**src/rtl/bus_command_controller.sv**
```systemverilog
// Bus command controller: decodes CPU S2..S0 into registered bus strobes,
// with programmable minimum wait states and a DMA bus-yield path.
module bus_command_controller #(
    parameter int unsigned io_wait_states  = 1,
    parameter int unsigned mem_wait_states = 0
) (
    input  logic       clock,
    input  logic       reset,
    input  logic [2:0] status_n,
    input  logic       ready,
    input  logic       address_enable_n,
    output logic       address_latch_enable,
    output logic       data_enable,
    output logic       data_transmit_receive_n,
    output logic       io_read_command_n,
    output logic       io_write_command_n,
    output logic       advanced_io_write_command_n,
    output logic       memory_read_command_n,
    output logic       memory_write_command_n,
    output logic       advanced_memory_write_command_n,
    output logic       interrupt_acknowledge_n,
    output logic [2:0] bus_cycle_type,
    output logic       bus_busy
);

    localparam logic [2:0] ST_INTA = 3'b000;
    localparam logic [2:0] ST_IOR  = 3'b001;
    localparam logic [2:0] ST_IOW  = 3'b010;
    localparam logic [2:0] ST_HALT = 3'b011;
    localparam logic [2:0] ST_CODE = 3'b100;
    localparam logic [2:0] ST_MEMR = 3'b101;
    localparam logic [2:0] ST_MEMW = 3'b110;
    localparam logic [2:0] ST_PASV = 3'b111;

    localparam logic [2:0] IO_WAIT  = 3'(io_wait_states);
    localparam logic [2:0] MEM_WAIT = 3'(mem_wait_states);

    typedef enum logic [2:0] {
        S_IDLE,
        S_T1,
        S_T2,
        S_T3,
        S_T4
    } state_t;

    state_t     r_state;
    logic       r_passive_seen;
    logic [2:0] r_wait_cnt;
    logic       w_start;
    logic [2:0] w_wait_load;

    assign w_start = (status_n != ST_PASV) && (status_n != ST_HALT)
                   && r_passive_seen && !address_enable_n;

    always_comb begin
        w_wait_load = 3'd0;
        if (status_n == ST_IOR || status_n == ST_IOW)
            w_wait_load = IO_WAIT;
        else if (status_n[2])
            w_wait_load = MEM_WAIT;
    end

    always_ff @(posedge clock) begin
        if (reset) begin
            r_state                         <= S_IDLE;
            r_passive_seen                  <= 1'b0;
            r_wait_cnt                      <= 3'd0;
            address_latch_enable            <= 1'b0;
            data_enable                     <= 1'b0;
            data_transmit_receive_n         <= 1'b1;
            io_read_command_n               <= 1'b1;
            io_write_command_n              <= 1'b1;
            advanced_io_write_command_n     <= 1'b1;
            memory_read_command_n           <= 1'b1;
            memory_write_command_n          <= 1'b1;
            advanced_memory_write_command_n <= 1'b1;
            interrupt_acknowledge_n         <= 1'b1;
            bus_cycle_type                  <= ST_PASV;
            bus_busy                        <= 1'b0;
        end else begin
            if (status_n == ST_PASV)
                r_passive_seen <= 1'b1;

            if (r_state != S_IDLE && address_enable_n) begin
                // DMA owns the bus: drop every strobe immediately
                r_state                         <= S_IDLE;
                bus_busy                        <= 1'b0;
                address_latch_enable            <= 1'b0;
                data_enable                     <= 1'b0;
                data_transmit_receive_n         <= 1'b1;
                io_read_command_n               <= 1'b1;
                io_write_command_n              <= 1'b1;
                advanced_io_write_command_n     <= 1'b1;
                memory_read_command_n           <= 1'b1;
                memory_write_command_n          <= 1'b1;
                advanced_memory_write_command_n <= 1'b1;
                interrupt_acknowledge_n         <= 1'b1;
            end else begin
                unique case (r_state)
                    S_IDLE, S_T4: begin
                        address_latch_enable    <= 1'b0;
                        data_enable             <= 1'b0;
                        data_transmit_receive_n <= 1'b1;
                        if (w_start) begin
                            r_state                 <= S_T1;
                            r_passive_seen          <= 1'b0;
                            r_wait_cnt              <= w_wait_load;
                            bus_cycle_type          <= status_n;
                            bus_busy                <= 1'b1;
                            address_latch_enable    <= 1'b1;
                            // reads and INTA all have S1 = 0
                            data_transmit_receive_n <= status_n[1];
                        end else begin
                            r_state  <= S_IDLE;
                            bus_busy <= 1'b0;
                        end
                    end
                    S_T1: begin
                        r_state              <= S_T2;
                        address_latch_enable <= 1'b0;
                        data_enable          <= 1'b1;
                        unique case (bus_cycle_type)
                            ST_INTA: interrupt_acknowledge_n <= 1'b0;
                            ST_IOR:  io_read_command_n <= 1'b0;
                            ST_IOW:  advanced_io_write_command_n <= 1'b0;
                            ST_CODE,
                            ST_MEMR: memory_read_command_n <= 1'b0;
                            ST_MEMW: advanced_memory_write_command_n <= 1'b0;
                            default: ;
                        endcase
                    end
                    S_T2: begin
                        r_state <= S_T3;
                        if (bus_cycle_type == ST_IOW)
                            io_write_command_n <= 1'b0;
                        if (bus_cycle_type == ST_MEMW)
                            memory_write_command_n <= 1'b0;
                    end
                    S_T3: begin
                        if (r_wait_cnt != 3'd0) begin
                            r_wait_cnt <= r_wait_cnt - 3'd1;
                        end else if (ready) begin
                            r_state                         <= S_T4;
                            data_enable                     <= 1'b0;
                            data_transmit_receive_n         <= 1'b1;
                            io_read_command_n               <= 1'b1;
                            io_write_command_n              <= 1'b1;
                            advanced_io_write_command_n     <= 1'b1;
                            memory_read_command_n           <= 1'b1;
                            memory_write_command_n          <= 1'b1;
                            advanced_memory_write_command_n <= 1'b1;
                            interrupt_acknowledge_n         <= 1'b1;
                        end
                    end
                    default: r_state <= S_IDLE;
                endcase
            end
        end
    end

endmodule

```
**config.mk**
```make
export PLATFORM = asap7
export DESIGN_NAME = bus_command_controller
export DESIGN_NICKNAME = d
export VERILOG_FILES = /design/src/rtl/bus_command_controller.sv
export SDC_FILE = /design/constraint.sdc
export NUM_CORES = 1
export LEC_CHECK = 0
export BUFFER_PORTS_ARGS = -buffer_cell BUFx2_ASAP7_75t_R
export CORE_MARGIN = 0.75
export CORE_UTILIZATION = 40
export CORNER = WC
export CTS_CLUSTER_DIAMETER = 50
export DETAILED_ROUTE_END_ITERATION = 8
export PLACE_DENSITY_LB_ADDON = 0.25
export SLEW_MARGIN = 20
export SYNTH_ARGS = -nofsm -noshare
export SYNTH_HDL_FRONTEND = slang
export SYNTH_SLANG_ARGS = --single-unit
```
**constraint.sdc**
```tcl
# times in ps, capacitances in fF
create_clock -name clock -period 715 [get_ports clock]
set_input_delay 107.25 -clock clock [delete_from_list [all_inputs] [get_ports clock]]
set_output_delay 107.25 -clock clock [all_outputs]
set_load 5 [all_outputs]
```
After elaboration in Yosys (flattened, before gate mapping)
Index checks and enable logic that the tools add are counted.
{ "totals": {"regBits": 21, "in_bits": 7, "out_inout_bits": 14, "wordCells": 105} }
{ "op_classes": {"add_sub_neg": 1, "eq_ne": 25, "n_mux": 33, "bitwise": 1, "n_reduce_logical": 30} }
{ "op_table": {"columns": ["cell", "n"], "rows": [
  ["4-bit AND reduction", 8],
  ["2-bit inequality test (second input constant)", 9],
  ["1-bit case mux with 2 select lines", 9],
  ["1-bit two-way mux", 17],
  ["3-bit equality test (second input constant)", 5],
  ["3-bit by 2-bit equality test with 1-bit output (second input constant)", 4],
  ["3-bit two-way mux", 4],
  ["3-bit case mux with 4 select lines", 1],
  ["3-bit by 1-bit equality test with 1-bit output (second input constant)", 3],
  ["3-bit AND reduction", 3],
  ["3-bit nonzero test", 3],
  ["2-bit nonzero test", 4],
  ["3-bit zero test", 2],
  ["3-bit case mux with 2 select lines", 1],
  ["2-bit OR reduction", 3],
  ["1-bit logical AND", 4],
  ["2-bit by 1-bit inequality test with 1-bit output (second input constant)", 2],
  ["3-bit by 2-bit inequality test with 1-bit output (second input constant)", 1],
  ["3-bit inequality test (second input constant)", 1],
  ["1-bit case mux with 3 select lines", 1],
  ["3-bit by 1-bit subtractor with 3-bit output (second input constant)", 1],
  ["2-bit AND reduction", 1],
  ["1-bit zero test", 1],
  ["1-bit logical OR", 1],
  ["1-bit inverter", 1]
]} }

Logic depth before layout (Yosys ltp)
Gate-level depths: netlist (run 1).
{ "logic_depth": {"depth_word": 7, "depth_mapped": 7, "ltp_nobuf": 4} }

Worst setup path before layout (run 1)
OpenSTA, ideal clock, no wires.
{ "synth_timing": {"path_kind": "input to register", "start": "input port status_n[1]", "end": "register r_wait_cnt[1]", "setup_ps": 27.3, "t_arrival_ps": 336.0, "path_slack_ps": 351.7, "path_stages": 6, "n_path_buf": 2, "cell_sequence": "AND2x2 OR4x1 BUFx6f NAND2x1 AO32x1 BUFx3"} }
{ "synth_via": {"elab_chain_len": 6, "elab_cells_between_ends": 7, "cone_classes": "eq/ne (3); reduce/logical (4)"} }
{ "synth_lines": {"columns": ["element", "line", "text"], "rows": [
  ["start: declaration", "9", "input logic [2:0] status_n,"],
  ["3-bit inequality test / 3-bit by 2-bit inequality test with 1-bit output (equally long branches)", "52", "assign w_start = (status_n != ST_PASV) && (status_n != ST_HALT)"],
  ["1-bit logical AND *", "52", null],
  ["1-bit logical AND * (2 in a row)", "53", "&& r_passive_seen && !address_enable_n;"],
  ["2-bit inequality test (no source line) *", null, null],
  ["4-bit AND reduction (no source line) *", null, null],
  ["end signal: assignment", "107", "r_wait_cnt <= w_wait_load;"],
  ["end signal: assignment", "141", "r_wait_cnt <= r_wait_cnt - 3'd1;"],
  ["end: declaration", "48", "logic [2:0] r_wait_cnt;"]
]} }
Every way passes the cells marked *; elsewhere a longest branch is shown, timed or not.
A chain may end at the register's enable or synchronous reset.

Worst setup path in the final report (run 1)
{ "layout_timing": {"start": "register r_state[1]", "end": "register r_state[0]"} }
{ "layout_via": {"elab_chain_len": 3, "elab_cells_between_ends": 13, "cone_classes": "eq/ne (6); mux (1); reduce/logical (6)"} }
{ "layout_lines": {"columns": ["element", "line", "text"], "rows": [
  ["start: declaration", "46", "state_t r_state;"],
  ["start signal: assignment", "65", "r_state <= S_IDLE;"],
  ["start signal: assignment", "86", "r_state <= S_IDLE;"],
  ["start signal: assignment", "105", "r_state <= S_T1;"],
  ["3-bit equality test (tied with other cells)", "99", "unique case (r_state)"],
  ["2-bit OR reduction (tied with other cells)", "99", null],
  ["3-bit case mux with 4 select lines (tied with other cells)", "99", null]
]} }
Parallel ways exist; a longest one is shown, timed or not.

==> out/qor.yml, run 1 <==
min_path_type: "input port to register"
drc_errors: 0
ys.warnings.count: 1
cp-endpoint: "r_state[0]$_SDFFE_PP0P_"
yosysSeqAreaShare_pct: 40.7
dp.final_hpwl_um: 186
end_kind: "register"
syn_avg_cell_area_um2: 0.125
wirelength_um: 238
final-hold-violation-count: 0
track_usage_pct: 5.39
max_slew_margin_pct: 50.1
status: "finished clean"
initial_utilization_pct: 41.5
area_growth_pct: 15.4
p_per_area_mw_per_mm2: 2880
die_y_um: 7.63
required_ps: 770
drv_slew: 0
gr-total-overflow: 0
path_max_fanout: 13
htreeDepth: 1
r2r_slack_ps: 284
postCtsHoldBufs: 0
r2r_cells: 4
grt_pass1_wl_um: 403
worst_slew_pin_slew_ps: 160
die_w_um: 7.63
nets: 144
die-area_um2: 58.2
dp_cells: 176
wl_m2_um: 99
syn-cell-area_um2: 15.0
routed-wl-m4_um: 12
cp-start-kind: "register"
gp_congestion: 0.481
synth_top_area_cell: "DFFHQNx1"
timing.rr.end: "r_state[0]$_SDFFE_PP0P_"
via_per_inst: 5.70
io_pins: 21
ctsResizeCount: 0
synthCells: 120
firstDrtPassIters: 2
path_class: "register to register"
clock.fmax_mhz: 2320
cts_setup_buffers: 0
critical_path_arrival_ps: 486
cts_tree: "done"
post_drt_wl_per_cell_um: 1.32
yosys.area.top_type_share_pct: 40.7
setup_viol: 0
drive_gt1_share_pct: 26.5
worstSkewPairLatency_ps: 70
largestRegisters: "bus_cycle_type: 3 flops, r_state: 3 flops, r_wait_cnt: 3 flops"
reg2reg_from: "r_state[1]$_SDFFE_PP0P_"
diodes: 0
fin_cells: 180
clkTransAtPathRegs_ps: 57
leakage_nw: 207
numCtsBuffers: 3
wl_m3_um: 114
ant_nets: 0
clock_sinks: 21
grt_max_degree: 14
min_period_ps: 431
ys_types: 28
numPortBuffers: 20
irDropWorstVdd_mv: 0.898
finalClockSkew_ps: 7.37
grt_pass1_vias: 1017
utilization_pct: 47.9
ys_ff_latch: 21
crit_start: "r_state[1]$_SDFFE_PP0P_"
cts-root-buf: "BUFx2"
core_um2: 36.2
fin_crit_sh_pct: 60.2
final.setup.tns_ps: 0
clockBufferDepth: 2
synth.area.top_cells: "DFFHQNx1 (41%), AO21x1 (7.6%), AND3x1 (5.8%)"
vias: 1026
maxCapViolations: 0
row_count: 22
first_iter_violations: 26
syn-num-nets: 127
grt_setup_unrepaired: "no"
==> synth_stat cells, drive strengths merged <==
| library cell | number |
|---|---|
| AO32 | 2 |
| BUF | 8 |
| NAND3 | 1 |
| XNOR2 | 1 |
| OA211 | 4 |
| INV | 21 |
| OA21 | 1 |
| AO221 | 2 |
| NOR2 | 4 |
| AND4 | 3 |
| AO22 | 1 |
| OAI21 | 4 |
| AND2 | 1 |
| OR5 | 1 |
| OR3 | 2 |
| AND3 | 10 |
| DFFHQN | 21 |
| OR4 | 2 |
| AOI21 | 3 |
| AOI211 | 1 |
| AO21 | 13 |
| OR2 | 3 |
| AOI22 | 1 |
| NAND2 | 10 |
==> how the worst min path moves through the flow <==
stage	startpoint	end	slack, ps	depth (start not counted)
6_report	reset	r_wait_cnt[2]$_SDFFE_PP0P_	60	2
5_1_grt	reset	r_wait_cnt[2]$_SDFFE_PP0P_	59	2
4_1_cts	reset	r_wait_cnt[2]$_SDFFE_PP0P_	61	2
3_5_place_dp	memory_read_command_n$_SDFFE_PP1P_	memory_read_command_n$_SDFFE_PP1P_	77	1
3_3_place_gp	io_read_command_n$_SDFFE_PP1P_	io_read_command_n$_SDFFE_PP1P_	77	1
2_1_floorplan	memory_read_command_n$_SDFFE_PP1P_	memory_read_command_n$_SDFFE_PP1P_	75	1
==> metal layers <==
layer	share of wire, %	track usage, %
M2	42	11.1
M3	48	10.9
M4	5.0	1.58
M5	4.6	2.73
M6	0	0
M7	0	0
==> cell usage in the layout (no fill, tap or decap) <==
master	count
AO21x1	13
AO22x1	1
NAND3x1	1
AND4x1	3
AND3x1	10
AOI22x1	1
NOR2x1	3
OR2x2	3
BUFx10	1
AO32x1	2
AND2x2	1
NAND2x1	10
OA211x2	4
NOR2x2	1
BUFx2	23
OA21x2	1
INVx1	20
OR3x1	2
INVx2	1
DFFHQNx1	21
OR5x1	1
AOI211x1	1
OAI21x1	4
AO221x1	2
XNOR2x2	1
OR4x1	2
AOI21x1	3
==> logic make-up after synthesis <==
kind of cell | Yosys count | share of synthesized area (%)
compound gates | 32 | 23.3
xor+xnor | 1 | 1.07
buf+inv | 29 | 11.8
flops | 21 | 40.7
simple gates | 37 | 23.1
==> layout make-up <==
class / count / area (µm²)
tap: 44 / 1.28
clock buffer: 4 / 0.423
fill: 203 / 18.9
multi-input combinational: 70 / 7.13
inverter: 21 / 0.933
sequential: 21 / 6.12
timing repair buffer: 20 / 1.46
==> worst max-delay path, cell delays in order (launching register included) <==
cell and delay (ps):
DFFHQNx1 145, NAND2x1 33, OR4x1 119, OA211x2 100
NOR2x2 15
==> stage by stage <==
step	hold slack, ps	area (µm²)	total power [mW]	worst slack [ps]
after floorplan	74.8	15.0	0.0340	352
after global placement	76.6	16.9	0.0347	291
after detailed placement	77.4	16.9	0.0348	286
after CTS	61.2	17.4	0.0501	286
after global routing	59.4	17.4	0.0513	268
final	60.4	17.4	0.0499	284
==> where the power goes <==
group	switching, mW	internal, mW	leakage [nW]	total, mW
clock	0.00834	0.00799	7.07	0.0163
sequential	0.000629	0.0278	62.2	0.0285
combinational	0.00292	0.00206	137	0.00512
No activity file was read; power rests on OpenSTA's default activity.
==> inputs of run 2 (changes only) <==
- clock period: 715 -> 440 ps (I/O delays scaled with it)
==> run 2 against run 1 <==
Maximum frequency grew 9.5%. Combinational power is 75% higher. Core utilization rose by 0.44 points. Wire length up 4.2%. Cell count increased by 2.2%. Die area is the same. Non-clock buffer count grew 4. First-iteration DRC count grew 88%. Hold slack worse by 39 ps. Via count up 0.49%. Largest cell class unchanged. Sequential power increased by 61%. Highest routed layer unchanged. Critical path type unchanged.
==> out/qor.yml, run 2 (synthesis results as in run 1) <==
status: "finished clean"
max_slew_margin_pct: 59.5  # +9.4 points
postCtsHoldBufs: 0  # unchanged
cts_setup_buffers: 0  # unchanged
top_layer: "M5"
wl_m3_um: 117  # +2.6%
final_common_cell: "BUFx2"
required_ps: 487  # -283 ps
cp-start-kind: "register"
io_pins: 21  # unchanged
hold_start: "reset"
cp_num_buf_inv: 2  # +2
wirelength_um: 248  # +4.2%
maxCapViolations: 0  # unchanged
numCtsBuffers: 3  # unchanged
finalClockSkew_ps: 5.41  # -1.96 ps
seq_power_share_pct: 61.0  # +4.0 points
setup_slack_ps: 46.6  # -238 ps
row_count: 22  # unchanged
worstSkewPairLatency_ps: 68  # -2 ps
firstDrtPassIters: 4  # +2
min_path_type: "input port to register"
dp_slack_ps: 56.1  # -229 ps
initial_utilization_pct: 41.5  # unchanged
die_w_um: 7.63  # unchanged
final-hold-violation-count: 0  # unchanged
mostFrequentLayoutCells: "BUFx2 (28), DFFHQNx1 (21), INVx1 (20)"
track_usage_pct: 6.05  # +0.66 points
numPortBuffers: 20  # unchanged
clock_sinks: 21  # unchanged
irDropWorstVdd_mv: 1.29  # +43%
dp_cells: 180  # +2.3%
nets: 148  # +2.8%
largestRegisters: "bus_cycle_type: 3 flops, r_state: 3 flops, r_wait_cnt: 3 flops"
num-fill-cells: 194  # -4.4%
critical_path.top_delay_family: "simple AND/OR/NAND/NOR gates"
path_class: "register to register"
p_per_area_mw_per_mm2: 4290  # +49%
wl_m2_um: 109  # +10%
drive_gt1_share_pct: 28.6  # +2.1 points
max_stage_delay_ps: 98  # -48 ps
first_iter_violations: 49  # +88%
clockBufferDepth: 2  # unchanged
area_growth_pct: 16.5
grt_pass1_wl_um: 453  # +12%
slowest_stage: "DFFHQNx1"
switching_power_uw: 19.0  # +59%
worst_slew_pin_slew_ps: 130  # -30.1 ps
gp_congestion: 0.483  # +0.29%
ctsResizeCount: 0  # unchanged
setup_viol: 0  # unchanged
final.setup.tns_ps: 0  # unchanged
grt_pass1_vias: 1083  # +6.5%
leakage_nw: 209  # +0.93%
comb_power_share_pct: 12.0  # +1.7 points
fin_crit_sh_pct: 89.4  # +29 points
end_kind: "register"
critical_path_arrival_ps: 440  # -46 ps
grt_setup_unrepaired: "no"
gr-total-overflow: 0  # unchanged
drc_errors: 0  # unchanged
die_y_um: 7.63  # unchanged
path_max_fanout: 11  # -2
ant_nets: 0  # unchanged
clkTransAtPathRegs_ps: 54  # -3 ps
drv_slew: 0  # unchanged
cts-root-buf: "BUFx2"
core_um2: 36.2  # unchanged
fin_cells: 184  # +2.2%
swShare_pct: 25.2  # +1.4 points
via_per_inst: 5.60  # -1.7%
min_period_ps: 393  # -37.3 ps
post_drt_wl_per_cell_um: 1.35  # +1.9%
routed-wl-m4_um: 14  # +17%
die-area_um2: 58.2  # unchanged
reg2reg_from: "r_state[1]$_SDFFE_PP0P_"
p_clk_share_pct: 27.0  # -5.7 points
clock.fmax_mhz: 2540  # +9.5%
crit_start: "r_state[1]$_SDFFE_PP0P_"
crit_chain: "BUFx2, INVx1, AND3x1, AOI21x1, NAND2x1"
grt_max_degree: 12  # -2
diodes: 0  # unchanged
htreeDepth: 1  # unchanged
dp.final_hpwl_um: 198  # +6.3%
cts_tree: "done"
internal_power_uw: 55.9  # +48%
vias: 1031  # +0.49%
-- run 2: changes by cell type in the layout (fill, tap and decap cells not counted) --
cell    change
BUFx2       +5
BUFx10      -1
-- run 2: per-layer routing --
metal | GRT usage (%) | up-vias
M1 | - | 443
M2 | 13.9 | 532
M3 | 11.6 | 45
M4 | 1.58 | 11
M5 | 2.35 | 0
M6 | 0 | 0
M7 | 0 | -
-- run 2: path summary, 6_finish.rpt --
path,end,slack [ps],depth (start not counted)
worst min register to register,interrupt_acknowledge_n$_SDFFE_PP1P_,77,1
worst max register to register,advanced_memory_write_command_n$_SDFFE_PP1P_,47,5
worst min-delay path,r_wait_cnt[2]$_SDFFE_PP0P_,21,2
worst max-delay path,advanced_memory_write_command_n$_SDFFE_PP1P_,47,5
-- run 2: final cells by class --
| cell class | count | area, µm² | share of cell area, % |
|---|---|---|---|
| Multi-Input combinational cell | 70 | 7.13 | 40.7 |
| Tap cell | 44 | 1.28 | 7.33 |
| Clock buffer | 4 | 0.292 | 1.67 |
| Inverter | 21 | 0.933 | 5.33 |
| Timing Repair Buffer | 24 | 1.75 | 9.99 |
| Sequential cell | 21 | 6.12 | 35.0 |
-- run 2: per-stage QoR --
stage	utilization, %	power, mW	area [µm²]	hold WS, ps
2_1_floorplan	-	0.0551	15.0	59.0
4_1_cts	48.3	0.0757	17.5	19.0
5_1_grt	48.3	0.0778	17.5	17.7
3_5_place_dp	47.5	0.0568	17.2	78.7
3_3_place_gp	47.5	0.0568	17.2	76.6
6_report	48.3	0.0751	17.5	21.0
-- run 2: power by group through the flow --
stage	sequential (mW)	combinational [mW]	clock, mW
floorplan	0.0476	0.00746	0
global placement	0.0478	0.00899	0
detailed placement	0.0478	0.00903	0
CTS	0.0459	0.00904	0.0208
global route	0.0460	0.00957	0.0223
finish	0.0459	0.00898	0.0203
